===== config.mk =====
export PLATFORM = ihp-sg13g2
export DESIGN_NAME = bcd_to_bin_seq_flat
export DESIGN_NICKNAME = d
export VERILOG_FILES = /design/src/rtl/bcd_to_bin_seq_if.sv /design/src/rtl/bcd_to_bin_seq.sv /design/src/flat_wrapper.sv
export SDC_FILE = /design/constraint.sdc
export NUM_CORES = 1
export LEC_CHECK = 0
export ABC_AREA = 1
export BUFFER_PORTS_ARGS = -buffer_cell sg13g2_buf_2
export CORE_MARGIN = 17
export CORE_UTILIZATION = 33
export CTS_BUF_LIST = sg13g2_buf_16
export CTS_CLUSTER_DIAMETER = 40
export DETAILED_ROUTE_END_ITERATION = 6
export GPL_TIMING_DRIVEN = 1
export MAX_ROUTING_LAYER = Metal4
export PLACE_DENSITY = 0.5
export SLEW_MARGIN = 20
export SYNTH_ARGS = -nofsm -noshare
export SYNTH_HDL_FRONTEND = slang
export SYNTH_SLANG_ARGS = --single-unit

===== constraint.sdc =====
create_clock -name clk -period 3.8 [get_ports clk]
set_input_delay 0.76 -clock clk [delete_from_list [all_inputs] [get_ports clk]]
set_output_delay 0.76 -clock clk [all_outputs]
set_load 0.05 [all_outputs]

===== src/rtl/bcd_to_bin_seq_if.sv =====
// Handshake bundle for the sequential BCD-to-binary converter.
// Optional macro BCD_SIGN_EN adds sign_in and widens bin_out by one bit.
interface bcd_to_bin_seq_if #(
  parameter int DIGITS = 4,
  parameter int OUT_W  = 14
);
`ifdef BCD_SIGN_EN
  localparam int BIN_W = OUT_W + 1;
  logic sign_in;
`else
  localparam int BIN_W = OUT_W;
`endif

  logic                  start;
  logic [4*DIGITS-1:0]   bcd_in;
  logic                  busy;
  logic                  done;
  logic [BIN_W-1:0]      bin_out;
  logic                  err;

`ifdef BCD_SIGN_EN
  modport master (output start, bcd_in, sign_in, input busy, done, bin_out, err);
  modport slave  (input start, bcd_in, sign_in, output busy, done, bin_out, err);
`else
  modport master (output start, bcd_in, input busy, done, bin_out, err);
  modport slave  (input start, bcd_in, output busy, done, bin_out, err);
`endif
endinterface


===== src/rtl/bcd_to_bin_seq.sv =====
// Sequential BCD-to-binary converter: one digit per clock, MSD first (acc*10 + d).
// Optional macro BCD_SIGN_EN: signed result, negated on load when sign_in was set.
module bcd_to_bin_seq #(
  parameter int DIGITS = 4,
  parameter int OUT_W  = 14
) (
  input  logic            clk,
  input  logic            rst_n,
  bcd_to_bin_seq_if.slave bus
);
`ifdef BCD_SIGN_EN
  localparam int BIN_W = OUT_W + 1;
`else
  localparam int BIN_W = OUT_W;
`endif
  localparam int CNT_W = (DIGITS > 1) ? $clog2(DIGITS) : 1;
  localparam logic [CNT_W-1:0] LAST = CNT_W'(DIGITS - 1);

  typedef enum logic [1:0] {IDLE, CONV, DONE} state_t;

  state_t              state;
  logic [4*DIGITS-1:0] shift;
  logic [OUT_W-1:0]    acc;
  logic [CNT_W-1:0]    cnt;
  logic                err_flag;
  logic                sign;
  logic                busy_r;
  logic                done_r;
  logic                err_r;
  logic [BIN_W-1:0]    bin_r;

  logic [3:0]          digit;
  logic                digit_bad;
  logic [3:0]          digit_ok;
  logic [OUT_W+3:0]    acc_wide;
  logic [OUT_W-1:0]    acc_next;
  logic [3:0]          unused_hi;
  logic [BIN_W-1:0]    result;

  function automatic logic signed [BIN_W-1:0] apply_sign(
    input logic [OUT_W-1:0] mag,
    input logic             neg
  );
    logic signed [BIN_W-1:0] m;
    m = signed'(BIN_W'(mag));
    return neg ? -m : m;
  endfunction

  assign digit     = shift[4*DIGITS-1 -: 4];
  assign digit_bad = (digit > 4'd9);
  assign digit_ok  = digit_bad ? 4'd0 : digit;

  // Full-width acc*10 + d; with a legal OUT_W the top four bits are always zero.
  assign acc_wide  = {1'b0, acc, 3'b000} + {2'b00, acc, 1'b0} + {{OUT_W{1'b0}}, digit_ok};
  assign acc_next  = acc_wide[OUT_W-1:0];
  assign unused_hi = acc_wide[OUT_W+3:OUT_W];

`ifdef BCD_SIGN_EN
  assign result = $unsigned(apply_sign(acc_next, sign));
`else
  assign result = $unsigned(apply_sign(acc_next, 1'b0));
`endif

  always_ff @(posedge clk or negedge rst_n) begin
    if (!rst_n) begin
      state    <= IDLE;
      shift    <= '0;
      acc      <= '0;
      cnt      <= '0;
      err_flag <= 1'b0;
      sign     <= 1'b0;
      busy_r   <= 1'b0;
      done_r   <= 1'b0;
      err_r    <= 1'b0;
      bin_r    <= '0;
    end else begin
      case (state)
        IDLE: begin
          done_r <= 1'b0;
          if (bus.start) begin
            shift    <= bus.bcd_in;
            acc      <= '0;
            err_flag <= 1'b0;
            cnt      <= '0;
`ifdef BCD_SIGN_EN
            sign     <= bus.sign_in;
`else
            sign     <= 1'b0;
`endif
            busy_r   <= 1'b1;
            state    <= CONV;
          end
        end
        CONV: begin
          acc      <= acc_next;
          err_flag <= err_flag | digit_bad;
          shift    <= shift << 4;
          cnt      <= cnt + 1'b1;
          // Last digit: results are loaded from the combinational next values.
          if (cnt == LAST) begin
            bin_r  <= result;
            err_r  <= err_flag | digit_bad;
            done_r <= 1'b1;
            state  <= DONE;
          end
        end
        DONE: begin
          done_r <= 1'b0;
          busy_r <= 1'b0;
          state  <= IDLE;
        end
        default: begin
          done_r <= 1'b0;
          busy_r <= 1'b0;
          state  <= IDLE;
        end
      endcase
    end
  end

  assign bus.busy    = busy_r;
  assign bus.done    = done_r;
  assign bus.bin_out = bin_r;
  assign bus.err     = err_r;
endmodule

===== src/flat_wrapper.sv =====
// flat-port wrapper written by rule: the top's interface ports become plain ports
module bcd_to_bin_seq_flat 
#(
  parameter int DIGITS = 4,
  parameter int OUT_W  = 14
)
  (clk, rst_n, bus_start, bus_bcd_in, bus_busy, bus_done, bus_bin_out, bus_err);
  bcd_to_bin_seq_if #(.DIGITS(DIGITS), .OUT_W(OUT_W)) bus_i ();
  input  logic clk;
  input  logic rst_n;
  input wire logic [$bits(bus_i.start)-1:0] bus_start;
  input wire logic [$bits(bus_i.bcd_in)-1:0] bus_bcd_in;
  output wire logic [$bits(bus_i.busy)-1:0] bus_busy;
  output wire logic [$bits(bus_i.done)-1:0] bus_done;
  output wire logic [$bits(bus_i.bin_out)-1:0] bus_bin_out;
  output wire logic [$bits(bus_i.err)-1:0] bus_err;
  assign bus_i.start = bus_start;
  assign bus_i.bcd_in = bus_bcd_in;
  assign bus_busy = bus_i.busy;
  assign bus_done = bus_i.done;
  assign bus_bin_out = bus_i.bin_out;
  assign bus_err = bus_i.err;
  bcd_to_bin_seq #(.DIGITS(DIGITS), .OUT_W(OUT_W)) u_core (.clk(clk), .rst_n(rst_n), .bus(bus_i));
endmodule

==> results.yml, run 1 <==
outcome:
  status: "finished, final reports clean"
clock_tree:
  clock_path_buffers: 2
  cts-htree-levels: 3
  cts_buffers: 9
  clkSinkCount: 51
  cts_hold_buf: 0
  path_clk_slew_ps: 20
  cts_tree: "done"
  cts_setup_buffers: 0
  ctsResizeCount: 0
  clk_latency_ps: 160
  root_buffer: "buf_16"
timing:
  finalSetupViolCount: 0
  period_needed_ps: 1860
  holdWs_ps: 285
  slew_violations: 0
  min_period_over_period: 0.491
  fin_worst_skew_ps: 1.52
  fanout_violations: 0
  fmax_ghz: 0.536
  tns_ps: 0
  worstMarginPinSlew_ps: 267
  rsz0062_at_grt: "false"
  slew_headroom: 0.893
  finalHoldViolCount: 0
synthesis:
  synth_top_flop_cell: "dfrbpq_1"
  synth.net_count: 324
  syn-cell-area_um2: 4840
  yosys_warnings: 1
  ys_seq_area_frac: 0.517
  syn_inst: 305
  synth.distinct_cells: 24
  synth_seq_cells: 51
  syn_avg_cell_area_um2: 15.9
place:
  gp_congestion: 0.609
  place.port_buffers: 35
  dp.cells: 348
  post-dp-hpwl_um: 6690
routing:
  drt_iter0_markers: 83
  metal2_length_um: 4300
  antenna_left: 0
  vias: 2071
  via_per_inst: 5.72
  post-route-drc-count: 0
  route.metal4.wl_um: 124
  drt_first_pass_iters: 4
  totalWireLength_um: 8440
  wl_metal3_um: 4020
  post_drt_wl_per_cell_um: 23.3
worst_setup_path:
  r2r_start: "u_core.shift[15]"
  reg2regPathDepth: 16
  cp_data_arrival_time_ps: 1910
  crit_path_end_kind: "flip-flop"
  crit_path_start_kind: "flip-flop"
  crit_type: "flip-flop to flip-flop"
  cp_common_cell: "nand3_1"
  reg2reg_to: "u_core.bus.bin_out[12]"
  max_stage_delay_ps: 250
  required_ps: 3840
  slowest_stage: "dfrbpq_1"
  path_cells: "inv_1 -> nand3_1 -> nand2_1 -> nor2_1 -> a21oi_1 -> o21ai_1 -> nand2_1 -> nand2_2 -> nand3_1 -> nand2_2 -> nand3_1 -> nand2_2 -> nand3b_1 -> a21o_1 -> nand3_1 -> nand2_1"
  critPathLaunch: "u_core.shift[15]"
  cp_max_fo: 7
  regToRegSetupSlack_ps: 1940
pwr:
  ir_worst_vdd_mv: 4.06
  pwr-share-clk: 0.195
  sequentialPowerShare: 0.448
  powerDensity_nw_per_um2: 461
  p_leak_uw: 0.560
  p_sw_frac: 0.323
  switchingPower_uw: 839
  cellInternalPower_uw: 1760
  combPwrFrac: 0.356
min_path:
  whs_path_depth: 2
  hold_path.class: "flip-flop to flip-flop"
  hp-start: "u_core.bus.bin_out[4]"
  worstHoldEndpoint: "u_core.bus.bin_out[4]"
layout:
  final_common_cell: "dfrbpq_1"
  final_cell_mix: "51 x dfrbpq_1, 48 x nand2_1, 47 x inv_1"
  utilization: 0.400
  drive_above_1_share: 0.157
  area_delta_synth_final_pct: 16.7
  finalNonFillerCells: 362
  n_antenna_cell: 0
  final_nets: 378
global_routing:
  grt_pass1_vias: 2225
  antenna_found_initial: 0
  grt_max_degree: 9
  overflow: 0
  grt.total_usage: 0.0701
  grt_pass1_wl_um: 13800
floorplan:
  core-area_um2: 14100
  taps: 0
  initial_utilization: 0.343
  die_w_um: 155
  die_area_um2: 24000
  die_height_um: 155
  rows: 31
  ios: 36
flow_run:
  drv_cap: 0
## registers in the layout (all words and copies together), names as in the netlist
| signal | flops |
|---|---|
| u_core.shift | 16 |
| u_core.bus.bin_out | 14 |
| u_core.acc | 13 |
| u_core.cnt | 2 |
| u_core.state | 2 |
| u_core.bus.busy | 1 |
| u_core.bus.done | 1 |
| u_core.bus.err | 1 |
| u_core.err_flag | 1 |
## Yosys cell counts, drive strengths merged, types with 3 or more instances
master	count	area share
nand2	58	0.095
dfrbpq	51	0.52
inv	43	0.049
o21ai	31	0.058
xor2	18	0.054
nand3	15	0.028
nor2	15	0.023
a21oi	13	0.024
xnor2	11	0.033
nor3	10	0.020
buf	9	0.014
a221oi	7	0.021
mux2	7	0.026
a21o	4	0.011
nand2b	4	0.0075
a22oi	3	0.0067
nor2b	3	0.0056
## metal layers
layer,global-route usage,vias up,part of all wire
Metal1,-,1141,-
Metal5,-,-,0
Metal3,0.0879,18,0.48
Metal4,0,0,0.015
Metal2,0.117,912,0.51
## cells by family after synthesis
group	Yosys count	share of synthesized area
mux	7	0.0263
compound gates	58	0.121
flops	51	0.517
buf+inv	52	0.0630
simple gates	108	0.186
xor+xnor	29	0.0870
## power groups by stage
| stage | registers, uW | clock network [uW] | logic [uW] |
|---|---|---|---|
| 6_report | 1170 | 507 | 927 |
| 5_1_grt | 1190 | 537 | 1040 |
| 4_1_cts | 1170 | 514 | 943 |
| 3_5_place_dp | 1170 | 0 | 940 |
| 3_3_place_gp | 1170 | 0 | 935 |
| 2_1_floorplan | 1280 | 0 | 585 |
## layout make-up
| class | instances | area (um2) |
|---|---|---|
| clock buffer | 9 | 408 |
| clock inverter | 5 | 27.2 |
| fill | 897 | 8470 |
| inverter | 43 | 236 |
| multi-input combinational | 202 | 2030 |
| sequential | 51 | 2500 |
| timing repair buffer | 52 | 441 |
## stage by stage
step | worst slack, ps | power (uW) | area, um2
CTS | 1920 | 2630 | 5640
global route | 1700 | 2770 | 5640
floorplan | 2220 | 1870 | 4840
detailed placement | 1930 | 2110 | 5210
global placement | 1970 | 2110 | 5210
finish | 1940 | 2600 | 5640
## how the worst max path moves through the flow
stage / to / slack [ps] / depth (start not counted)
after floorplan: u_core.bus.bin_out[13] / 2220 / 19
after detailed placement: u_core.bus.bin_out[11] / 1930 / 16
final: u_core.bus.bin_out[12] / 1940 / 16
after CTS: u_core.acc[11] / 1920 / 16
after global routing: u_core.bus.bin_out[12] / 1700 / 16
after global placement: u_core.acc[11] / 1970 / 16
## worst max-delay path, delay by kind of cell, from the launching register on
kind / cells / cell delay (ps)
AOI/OAI and AO/OA: 3 / 440
buffers and inverters: 1 / 90
DFF: 1 / 250
and+or+nand+nor: 12 / 960
Note: power is estimated with default switching activity, not from simulation.
==> run 2, diff against run 1 <==
Clock period 3.8 ns to 1.75 ns, I/O delays scaled along.
==> results.yml, run 2 (synthesized netlist as in run 1, its figures left out) <==
outcome:
  status: "finished, violations left"
  violations: "setup timing"
floorplan:
  taps: 0
  die_height_um: 155
  die_area_um2: 24000
  die_w_um: 155
  core-area_um2: 14100
  ios: 36
  rows: 31
  initial_utilization: 0.343
pwr:
  power_uw: 5830
  powerDensity_nw_per_um2: 991
  p_leak_uw: 0.543
  pwr-share-clk: 0.189
  switchingPower_uw: 1910
  p_sw_frac: 0.327
  sequentialPowerShare: 0.437
  combPwrFrac: 0.375
  cellInternalPower_uw: 3930
  ir_worst_vdd_mv: 14.3
global_routing:
  antenna_found_initial: 0
  grt_pass1_vias: 2368
  grt_pass1_wl_um: 14700
  grt_max_degree: 9
  grt.total_usage: 0.0766
  overflow: 0
timing:
  fin_ws_ps: -18.6
  slew_violations: 0
  finalSetupViolCount: 4
  slew_headroom: 0.902
  rsz0062_at_grt: "true"
  worstMarginPinSlew_ps: 246
  finalHoldViolCount: 0
  fmax_ghz: 0.565
  min_period_over_period: 1.01
  fin_worst_skew_ps: 2.36
  fanout_violations: 0
  holdWs_ps: 285
  period_needed_ps: 1770
routing:
  wl_metal3_um: 4190
  drt_first_pass_iters: 4
  post_drt_wl_per_cell_um: 23.4
  vias: 2210
  via_per_inst: 5.67
  antenna_left: 0
  totalWireLength_um: 9110
  route.metal4.wl_um: 105
  post-route-drc-count: 0
  drt_iter0_markers: 131
  metal2_length_um: 4810
place:
  gp_congestion: 0.605
  place.port_buffers: 35
  post-dp-hpwl_um: 6710
layout:
  final_nets: 406
  utilization: 0.417
  drive_above_1_share: 0.185
  largest_reg_flops: 16
  final_common_cell: "dfrbpq_1"
  area_delta_synth_final_pct: 21.7
  n_antenna_cell: 0
  final_cell_mix: "48 x dfrbpq_1, 45 x nand2_1, 45 x inv_1"
  max_flop_register: "u_core.shift"
clock_tree:
  clk_latency_ps: 160
  root_buffer: "buf_16"
  cts-htree-levels: 3
  clock_path_buffers: 2
  cts_buffers: 9
  clkSinkCount: 51
  cts_tree: "done"
  path_clk_slew_ps: 20
worst_setup_path:
  required_ps: 1790
  crit_path_end_kind: "flip-flop"
  crit_type: "flip-flop to flip-flop"
  cp_max_fo: 4
  cp_data_arrival_time_ps: 1810
  crit_path_start_kind: "flip-flop"
min_path:
  hold_path.class: "flip-flop to flip-flop"
flow_run:
  drv_cap: 0
-- run 2: changes by cell type in the layout (fill, tap and decap cells not counted), sizes merged --
| cell | delta |
|---|---|
| buf | +28 |
-- run 2: repair_timing --
item,4_1_cts,5_1_grt
hold buffers,0,0
resized for setup,6,7
setup endpoints to repair,6,13
setup buffers,24,5
pin swaps,5,8
gates cloned,0,0
-- run 2: cell type report --
type,instances,area (um2)
Inverter,43,240
Fill cell,895,8230
Timing Repair Buffer,80,650
Sequential cell,51,2500
Clock inverter,5,27.2
Clock buffer,9,408
Multi-Input combinational cell,202,2060
-- run 2: power by group through the flow --
stage / combinational (uW) / clock, uW / sequential, uW
5_1_grt: 2450 / 1170 / 2600
3_3_place_gp: 2040 / 0 / 2550
2_1_floorplan: 1270 / 0 / 2780
4_1_cts: 2210 / 1120 / 2550
6_report: 2190 / 1100 / 2550
3_5_place_dp: 2070 / 0 / 2550
-- run 2: path summary, 6_finish.rpt --
kind	slack [ps]	to	depth (start not counted)	from
max reg2reg	-20	u_core.bus.bin_out[11]	17	u_core.shift[13]
max	-20	u_core.bus.bin_out[11]	17	u_core.shift[13]
min in group asynchronous	430	u_core.acc[4]	1	rst_n
max in group asynchronous	860	u_core.bus.bin_out[7]	3	rst_n
min	290	u_core.bus.bin_out[11]	2	u_core.bus.bin_out[11]
min reg2reg	290	u_core.bus.bin_out[11]	2	u_core.bus.bin_out[11]
-- run 2: per-layer routing --
metal / share of wire / global-route usage
Metal2: 0.53 / 0.136
Metal3: 0.46 / 0.0897
Metal4: 0.012 / 0.000380
Metal5: 0 / -
-- run 2: worst max-delay path: stages, from the launching register on --
cell and delay, ps:
dfrbpq_2 180, nor2_2 100, nand2_2 70, nand2_2 40
nand3_1 110, and2_2 120, xnor2_1 110, o21ai_1 140
nand2_1 90, nand2_2 50, nand2_2 50, nand2_2 40
nand3_1 90, nand2_2 60, nand3_1 90, nand2_2 60
xor2_1 170, o21ai_1 90
-- run 2: through the flow --
| stage | cell area [um2] | worst slack (ps) | std cells | setup TNS, ps |
|---|---|---|---|---|
| after floorplan | 4840 | 174 | 305 | 0 |
| after global placement | 5270 | -42.1 | 356 | -157 |
| after detailed placement | 5270 | -89.8 | 356 | -426 |
| after CTS | 5900 | 3.23 | 394 | 0 |
| after global routing | 5890 | -164 | 390 | -1140 |
| final | 5890 | -18.6 | 390 | -45.5 |
==> run 3, diff against run 2 <==
Settings changed: PLACE_DENSITY 0.5 to 0.52.
Clock period 1.75 ns to 1.6 ns, I/O delays scaled along.
==> results.yml, run 3 (synthesized netlist as in run 1, its figures left out) <==
routing:
  totalWireLength_um: 8920
  drt_first_pass_iters: 4
  post-route-drc-count: 0
  drt_iter0_markers: 102
  post_drt_wl_per_cell_um: 22.3
  vias: 2212
  antenna_left: 0
  via_per_inst: 5.53
worst_setup_path:
  cp_data_arrival_time_ps: 1770
  regToRegSetupSlack_ps: -130
  crit_path_start_kind: "flip-flop"
  required_ps: 1640
  reg2regPathDepth: 17
  reg2reg_to: "u_core.acc[12]"
  crit_type: "flip-flop to flip-flop"
  critPathLaunch: "u_core.shift[14]"
  crit_path_end_kind: "flip-flop"
  r2r_start: "u_core.shift[14]"
  cp_max_fo: 4
floorplan:
  die_height_um: 155
  ios: 36
  rows: 31
  initial_utilization: 0.343
  die_area_um2: 24000
  taps: 0
  die_w_um: 155
  core-area_um2: 14100
timing:
  holdWs_ps: 287
  min_period_over_period: 1.08
  finalSetupViolCount: 9
  fmax_ghz: 0.579
  slew_headroom: 0.898
  rsz0062_at_grt: "true"
  period_needed_ps: 1730
  worstMarginPinSlew_ps: 255
  fanout_violations: 0
  fin_ws_ps: -126
  finalHoldViolCount: 0
  slew_violations: 0
  fin_worst_skew_ps: 2.69
clock_tree:
  cts_buffers: 9
  cts_hold_buf: 0
  root_buffer: "buf_16"
  path_clk_slew_ps: 20
  clkSinkCount: 51
  clk_latency_ps: 160
  cts_tree: "done"
  clock_path_buffers: 2
  cts-htree-levels: 3
global_routing:
  grt_pass1_vias: 2418
  grt_max_degree: 9
  overflow: 0
  antenna_found_initial: 0
  grt.total_usage: 0.0758
  grt_pass1_wl_um: 14800
layout:
  area_delta_synth_final_pct: 22.8
  final_nets: 416
  max_flop_register: "u_core.shift"
  n_antenna_cell: 0
  final_cell_mix: "53 x buf_1, 49 x dfrbpq_1, 46 x nand2_1, 46 x inv_1, 37 x buf_2"
  largest_reg_flops: 16
  drive_above_1_share: 0.163
  final_common_cell: "buf_1"
place:
  place.port_buffers: 35
  post-dp-hpwl_um: 6900
  gp_congestion: 0.608
min_path:
  worstHoldEndpoint: "u_core.bus.busy"
  whs_path_depth: 2
  hold_path.class: "flip-flop to flip-flop"
  hp-start: "u_core.bus.busy"
pwr:
  p_leak_uw: 0.539
  ir_worst_vdd_mv: 18.7
  powerDensity_nw_per_um2: 1070
  power_uw: 6350
outcome:
  violations: "setup timing"
  status: "finished, violations left"
flow_run:
  drv_cap: 0
==> run 3: routing by layer <==
layer	GRT usage	vias up	wire length [um]
Metal4	0	0	93
Metal2	0.128	971	4550
Metal1	-	1223	-
Metal5	-	-	0
Metal3	0.0939	18	4270
==> run 3: worst max path at each step <==
stage,cells after the start,end
3_3_place_gp,17,u_core.acc[12]
2_1_floorplan,19,u_core.bus.bin_out[13]
4_1_cts,19,u_core.bus.bin_out[13]
6_report,17,u_core.acc[12]
5_1_grt,20,u_core.bus.bin_out[13]
3_5_place_dp,17,u_core.acc[12]
==> run 3: area by class of cell <==
cell class	instances	area, um2
fill	896	8180
sequential	51	2500
multi-input combinational	202	2040
timing repair buffer	90	720
clock buffer	9	408
inverter	43	238
clock inverter	5	27.2
==> run 3: through the flow <==
| step | area, um2 | cells | TNS, ps | util | setup slack (ps) |
|---|---|---|---|---|---|
| after global routing | 5940 | 400 | -2460 | 0.421 | -274 |
| after floorplan | 4840 | 305 | 0 | - | 23.6 |
| after detailed placement | 5440 | 379 | -427 | 0.385 | -71.7 |
| final | 5940 | 400 | -821 | 0.421 | -126 |
| after global placement | 5440 | 379 | -109 | 0.385 | -28.2 |
| after CTS | 5930 | 401 | -421 | 0.420 | -72.4 |
==> run 3: critical path, cell delays in order, from the launching register on <==
cell and delay, ps:
dfrbpq_2 190, nor2_2 100, nand2_2 70, nand2_2 30, nand3_1 100, and2_1 110, xnor2_1 110, o21ai_1 130
nand2_1 90, nand2_2 50, nand3_1 90, nand2_2 50, nand3_1 90, nand2_2 60, nand3b_1 110, a21o_1 140
nand3_1 40, nand2_1 50
==> run 3: power breakdown <==
group          switching [uW]  internal [uW]  total, uW
logic                    1460            911       2370
clock network             377            826       1200
registers                 224           2550       2770
==> run 3: timing repair <==
item / in CTS / in global routing
pin swaps: 1 / 2
setup endpoints to repair: 9 / 16
gates resized for setup: 1 / 6
setup buffers: 8 / 5
gates cloned: 0 / 0
